`config.mk`:
```
export PLATFORM = ihp-sg13g2
export DESIGN_NAME = sf_mul_core
export DESIGN_NICKNAME = d
export VERILOG_FILES = /design/src/rtl/sf_pkg.sv /design/src/rtl/sf_round_pack.sv /design/src/rtl/sf_mul_core.sv
export SDC_FILE = /design/constraint.sdc
export NUM_CORES = 2
export LEC_CHECK = 0
export ABC_CLOCK_PERIOD_IN_PS = 5100
export BUFFER_PORTS_ARGS = -buffer_cell sg13g2_buf_4
export CAP_MARGIN = 20
export CORE_MARGIN = 24
export CORE_UTILIZATION = 50
export DETAILED_ROUTE_END_ITERATION = 10
export GPL_TIMING_DRIVEN = 0
export PLACE_DENSITY = 0.66
export SETUP_SLACK_MARGIN = 0.05
export SLEW_MARGIN = 40
export SYNTH_ARGS = -nofsm -noshare
export SYNTH_HDL_FRONTEND = slang
export SYNTH_SLANG_ARGS = --single-unit
```
`constraint.sdc`:
```
create_clock -name clk -period 5.1 [get_ports clk]
set_input_delay 0.51 -clock clk [delete_from_list [all_inputs] [get_ports clk]]
set_output_delay 0.51 -clock clk [all_outputs]
set_load 0.02 [all_outputs]
```
`src/rtl/sf_pkg.sv`:
```
// rtl/sf_pkg.sv - shared field widths, constants and enums for the single-precision multiplier
package sf_pkg;

    localparam int EXP_W  = 8;
    localparam int FRAC_W = 23;
    localparam int BIAS   = 127;

    localparam logic [31:0] QNAN    = 32'h7FC0_0000;
    localparam logic [31:0] POS_INF = 32'h7F80_0000;

    typedef enum logic [1:0] {
        CLS_ZERO,
        CLS_NORM,
        CLS_INF,
        CLS_NAN
    } op_class_t;

    typedef enum logic [2:0] {
        ST_IDLE,
        ST_UNPACK,
        ST_MULT,
        ST_NORM,
        ST_ROUND
    } state_t;

    // Subnormals (exp=0, frac!=0) deliberately classify as zero: they are flushed.
    function automatic op_class_t classify(input logic [EXP_W-1:0] e, input logic [FRAC_W-1:0] f);
        if (e == '0) begin
            return CLS_ZERO;
        end
        if (e == '1) begin
            return (f == '0) ? CLS_INF : CLS_NAN;
        end
        return CLS_NORM;
    endfunction

endpackage

```
`src/rtl/sf_round_pack.sv`:
```
// rtl/sf_round_pack.sv - round-to-nearest-even, exponent range check and IEEE-754 packing
module sf_round_pack
    import sf_pkg::*;
(
    input  logic               sign_i,
    input  logic signed [9:0]  exp_i,
    input  logic [22:0]        frac_i,
    input  logic               guard_i,
    input  logic               sticky_i,
    output logic [31:0]        word_o,
    output logic               overflow_o,
    output logic               underflow_o
);

    logic              round_up;
    logic [23:0]       sum;
    logic signed [9:0] exp_r;

    assign round_up = guard_i & (sticky_i | frac_i[0]);
    assign sum      = {1'b0, frac_i} + {23'd0, round_up};
    // A carry out leaves sum[22:0] at zero, which is exactly the renormalised fraction.
    assign exp_r    = exp_i + $signed({9'd0, sum[23]});

    always_comb begin
        overflow_o  = (exp_r >= 10'sd255);
        underflow_o = !overflow_o && (exp_r <= 10'sd0);
        word_o      = {sign_i, exp_r[7:0], sum[22:0]};
        if (overflow_o) begin
            word_o = POS_INF | {sign_i, 31'd0};
        end else if (underflow_o) begin
            word_o = {sign_i, 31'd0};
        end
    end

endmodule

```
`src/rtl/sf_mul_core.sv`:
```
// rtl/sf_mul_core.sv - sequential single-precision multiplier behind the operation_nd/operation_rfd/rdy handshake
module sf_mul_core #(
    parameter int SF_WIDTH = 32,
    parameter int LATENCY  = 4
) (
    input  logic                clk,
    input  logic                rst,
    input  logic [SF_WIDTH-1:0] a,
    input  logic [SF_WIDTH-1:0] b,
    input  logic                operation_nd,
    output logic                operation_rfd,
    output logic [SF_WIDTH-1:0] result,
    output logic                rdy,
    output logic                underflow,
    output logic                overflow,
    output logic                invalid_op
);
    import sf_pkg::*;

    if (SF_WIDTH != 32 || LATENCY != 4) begin : g_bad_params
        $error("sf_mul_core supports only SF_WIDTH=32 and LATENCY=4");
    end

    state_t            state_q, state_d;
    logic [31:0]       op_a_q, op_b_q;
    logic              sign_q;
    op_class_t         cls_a_q, cls_b_q, cls_a_d, cls_b_d;
    logic [23:0]       mant_a_q, mant_b_q;
    logic signed [9:0] exp_q, exp_raw;
    logic [22:0]       frac_q;
    logic              guard_q, sticky_q;
    logic [47:0]       prod;
    logic [31:0]       result_q, res_d, rp_word;
    logic              rdy_q, uf_q, of_q, inv_q;
    logic              uf_d, of_d, inv_d, rp_of, rp_uf;
    logic              accept;

    assign operation_rfd = (state_q == ST_IDLE);
    assign accept        = operation_rfd && operation_nd;

    // Normalisation shares the MULT cycle so one transaction spans exactly four cycles.
    always_comb begin
        state_d = state_q;
        case (state_q)
            ST_IDLE:   if (operation_nd) state_d = ST_UNPACK;
            ST_UNPACK: state_d = ST_MULT;
            ST_MULT:   state_d = ST_ROUND;
            default:   state_d = ST_IDLE;
        endcase
    end

    assign cls_a_d = classify(op_a_q[30:23], op_a_q[22:0]);
    assign cls_b_d = classify(op_b_q[30:23], op_b_q[22:0]);
    assign prod    = {24'd0, mant_a_q} * {24'd0, mant_b_q};
    assign exp_raw = $signed({2'b00, op_a_q[30:23]}) + $signed({2'b00, op_b_q[30:23]}) - 10'sd127;

    sf_round_pack u_round_pack (
        .sign_i      (sign_q),
        .exp_i       (exp_q),
        .frac_i      (frac_q),
        .guard_i     (guard_q),
        .sticky_i    (sticky_q),
        .word_o      (rp_word),
        .overflow_o  (rp_of),
        .underflow_o (rp_uf)
    );

    always_comb begin
        res_d = rp_word;
        uf_d  = rp_uf;
        of_d  = rp_of;
        inv_d = 1'b0;
        if (cls_a_q == CLS_NAN || cls_b_q == CLS_NAN ||
            (cls_a_q == CLS_INF && cls_b_q == CLS_ZERO) ||
            (cls_a_q == CLS_ZERO && cls_b_q == CLS_INF)) begin
            res_d = QNAN;
            uf_d  = 1'b0;
            of_d  = 1'b0;
            inv_d = 1'b1;
        end else if (cls_a_q == CLS_INF || cls_b_q == CLS_INF) begin
            res_d = POS_INF | {sign_q, 31'd0};
            uf_d  = 1'b0;
            of_d  = 1'b0;
        end else if (cls_a_q == CLS_ZERO || cls_b_q == CLS_ZERO) begin
            res_d = {sign_q, 31'd0};
            uf_d  = 1'b0;
            of_d  = 1'b0;
        end
    end

    always_ff @(posedge clk) begin
        if (rst) begin
            state_q  <= ST_IDLE;
            op_a_q   <= '0;
            op_b_q   <= '0;
            sign_q   <= 1'b0;
            cls_a_q  <= CLS_ZERO;
            cls_b_q  <= CLS_ZERO;
            mant_a_q <= '0;
            mant_b_q <= '0;
            exp_q    <= '0;
            frac_q   <= '0;
            guard_q  <= 1'b0;
            sticky_q <= 1'b0;
            result_q <= '0;
            rdy_q    <= 1'b0;
            uf_q     <= 1'b0;
            of_q     <= 1'b0;
            inv_q    <= 1'b0;
        end else begin
            state_q <= state_d;
            rdy_q   <= (state_q == ST_ROUND);
            if (accept) begin
                op_a_q <= a;
                op_b_q <= b;
            end
            if (state_q == ST_UNPACK) begin
                sign_q   <= op_a_q[31] ^ op_b_q[31];
                cls_a_q  <= cls_a_d;
                cls_b_q  <= cls_b_d;
                mant_a_q <= (cls_a_d == CLS_NORM) ? {1'b1, op_a_q[22:0]} : 24'd0;
                mant_b_q <= (cls_b_d == CLS_NORM) ? {1'b1, op_b_q[22:0]} : 24'd0;
            end
            if (state_q == ST_MULT) begin
                if (prod[47]) begin
                    exp_q    <= exp_raw + 10'sd1;
                    frac_q   <= prod[46:24];
                    guard_q  <= prod[23];
                    sticky_q <= |prod[22:0];
                end else begin
                    exp_q    <= exp_raw;
                    frac_q   <= prod[45:23];
                    guard_q  <= prod[22];
                    sticky_q <= |prod[21:0];
                end
            end
            if (state_q == ST_ROUND) begin
                result_q <= res_d;
                uf_q     <= uf_d;
                of_q     <= of_d;
                inv_q    <= inv_d;
            end
        end
    end

    assign result     = result_q;
    assign rdy        = rdy_q;
    assign underflow  = uf_q;
    assign overflow   = of_q;
    assign invalid_op = inv_q;

endmodule

```
==> flow_summary_export.csv <==
group,metric,value,unit
final_layout,multiInputGateArea,52000,sq um
final_layout,nets,7311,
placed_design,dp_hpwl,165000,um
synthesis,synth_warnings,1,
power,ir_worst_vdd,0.0113,V
placed_design,gp_congestion,0.557,
sta,finalHoldViolCount,0,
sta,maxSlewViolCount,0,
power,leakage,3.58,uW
clock_network,clk_path_buf_depth,3,
die,ios,104,
setup_path,endpoint,"exp_q[5]",
setup_path,cp_slowest_cell,"xor2_1",
synthesis,syn_area_per_cell,11.4,sq um
grt,grt_usage,0.149,
power,power.density,53.7,nW/um^2
die,die_y,415,um
clock_network,tritoncts,"done",
synthesis,ys_ff_latch,191,
clock_network,tritoncts.num_buffers,49,
route,antenna_left,0,
sta,drv_fanout,1,
setup_path,crit_fanout,8,
setup_path,critPathCaptureType,"flip-flop",
sta,min_period,5.38,ns
route,remaining_drc_errors,0,
grt,grt_pass1_wl,299000,um
clock_network,cts.sinks,191,
setup_path,r2r_setup_slack,-0.28,ns
clock_network,clk_latency,0.31,ns
synthesis,netlist_instances,5915,
setup_path,path_class,"reg -> reg",
die,n_tap_cell,0,
placed_design,portBuffers,102,
clock_network,root_buffer,"buf_16",
final_layout,regArea,9390,sq um
sta,final.setup.worst_slack,-0.279,ns
final_layout,final_cell_mix,"nand2_1, buf_1, xnor2_1",
die,die_area,173000,sq um
final_layout,layout_commonest_cell,"nand2_1",
sta,clock_skew,0.0167,ns
route,wl,209000,um
min_path,min_path_type,"reg -> reg",
setup_path,crit_required,5.27,ns
setup_path,r2r-start,"mant_b_q[21]",
clock_network,cts-htree-levels,5,
setup_path,arrival,5.55,ns
setup_path,slowest_delay,0.24,ns
clock_network,clk_pin_slew,0.02,ns
final_layout,layout-drive-gt1-share,0.145,
die,coreArea,133000,sq um
grt,gr-total-overflow,0,
grt,grt_max_degree,17,
sta,rsz0062_at_grt,"true",
power,power,4590,uW
route,vias,45300,
route,drtIter0Drc,3567,
setup_path,rr_endpoint,"exp_q[5]",
route,dr.pass1.iters,6,
sta,timing.final.crit_share,1.05,
synthesis,syn_area,67500,sq um
final_layout,n_fill_cell,7241,
die,die_w,415,um
sta,holdWs,0.300,ns
outcome,violations,"max-fanout violations, negative setup slack",
grt,grt_pass1_vias,41400,
route,drt-wirelength-per-cell,28.8,um
die,rows,96,
grt,grt_antenna_before_repair,0,
sta,timing.fmax,186,MHz
sta,finalSetupViolations,33,
final_layout,diodes,0,
die,initial_core_util,0.507,
synthesis,synthFlopType,"dfrbpq_1",
synthesis,ys_seq_area_frac,0.139,
flow_run,cap_violations,0,
clock_network,cts_hold_buf,0,
setup_path,crit_path_start_kind,"flip-flop",
outcome,outcome,"finished, violations left",
route,via_per_inst,6.25,
setup_path,cp-startpoint,"mant_b_q[21]",
synthesis,synth.distinct_cells,39,
sta,worst_pin_slew,0.472,ns
sta,slew_headroom,0.812,
final_layout,syn2layout_area_growth,26.6,%
setup_path,r2r_cells,42,
## cells in the mapped netlist (2+ instances only)
master       n  area share
mux2_1      55       0.015
nor4_1      49      0.0079
nor2b_1     72      0.0097
nand3b_1    19      0.0036
nand2_1   1055        0.11
nand2b_1   116       0.016
nor3_2       4     0.00097
nor3_1      96       0.013
buf_2       98       0.013
o21ai_1    503       0.068
nand4_1    120       0.019
a22oi_1    202       0.032
buf_16       8      0.0054
buf_4       66       0.014
buf_1      364       0.039
xnor2_1    810        0.17
xor2_1     243       0.052
nor2_2       2     0.00032
nor2_1     447       0.048
and2_1     171       0.023
buf_8       75       0.026
nand3_1    112       0.015
or2_1      179       0.024
nand2_2     11      0.0018
inv_1      134       0.011
a21oi_2      7      0.0015
and3_1      26      0.0049
or4_1        8      0.0017
or3_1       39      0.0073
a221oi_1    64       0.014
a21o_1     130       0.024
nor4_2       4      0.0013
dfrbpq_1   191        0.14
a21oi_1    405       0.054
and4_1      26      0.0056
## report_power, final
part / switching [uW] / total (uW) / internal (uW)
Combinational: 286 / 475 / 188
Clock: 604 / 2000 / 1390
Sequential: 26.1 / 2120 / 2090
Total: 917 / 4590 / 3670
## sequential cells by signal (all words and copies together) (netlist names), 3 cells and up
| register | cells |
|---|---|
| exp_q | 10 |
| mant_a_q | 24 |
| mant_b_q | 24 |
| op_a_q | 32 |
| result | 32 |
| state_q | 3 |
| op_b_q | 32 |
| frac_q | 23 |
## cells by family after synthesis
logic type / Yosys count / share of synthesized area
AND/OR/NAND/NOR: 2558 / 0.317
flip-flops: 191 / 0.139
multiplexers: 55 / 0.0148
buffers and inverters: 745 / 0.109
other: 1 / 0.000108
XOR/XNOR: 1053 / 0.226
AO/OA/AOI/OAI: 1312 / 0.194
## critical path, delay by kind of cell, from the launching register on
kind / cells / cell delay, ns
buf+inv: 15 / 1.70
simple gates: 8 / 0.77
flops: 1 / 0.22
xor+xnor: 11 / 1.60
compound gates: 8 / 0.89
## worst min-delay path by stage
stage               depth (start not counted)         end  slack [ns]        from
floorplan                                   2    sticky_q        0.28    sticky_q
global placement                            2  invalid_op        0.28  invalid_op
detailed placement                          2  invalid_op        0.29  invalid_op
CTS                                         3  op_a_q[23]        0.29       a[23]
global route                                3  op_a_q[20]        0.26       a[20]
finish                                      2  invalid_op        0.30  invalid_op
## timing repair
item / in CTS / in global routing
endpoints found under the setup margin: 35 / 35
setup buffers: 551 / 226
pin swaps: 398 / 370
endpoints found under the hold margin: 0 / 0
gates cloned: 0 / 0
gates resized for setup: 667 / 261
## routing by layer
metal	vias up	GRT usage	part of all wire	wire length, um
Metal5	-	0.00405	0.0086	1790
Metal4	133	0.0206	0.10	21800
Metal3	2504	0.239	0.43	89600
Metal2	20400	0.345	0.46	95600
Metal1	22200	-	-	-
## area by class of cell
class / count / share of cell area
Inverter: 134 / 0.00862
Multi-Input combinational cell: 4978 / 0.609
Timing Repair Buffer: 1104 / 0.142
Clock inverter: 1 / 0.0000637
Sequential cell: 191 / 0.110
Buffer: 595 / 0.0884
Tie cell: 191 / 0.0162
Clock buffer: 49 / 0.0260
## through the flow
stage / std cells / util / TNS (ns) / setup WS [ns] / area (sq um)
6_report: 7243 / 0.641 / -4.01 / -0.279 / 85500
5_1_grt: 7243 / 0.641 / -16.70 / -0.612 / 85500
4_1_cts: 7041 / 0.617 / -0.823 / -0.113 / 82200
3_5_place_dp: 6474 / 0.543 / -72.88 / -2.30 / 72300
3_3_place_gp: 6207 / 0.528 / -21.57 / -0.906 / 70400
2_1_floorplan: 6105 / - / 0 / 0.879 / 68900
(Power assumes the default switching activity.)
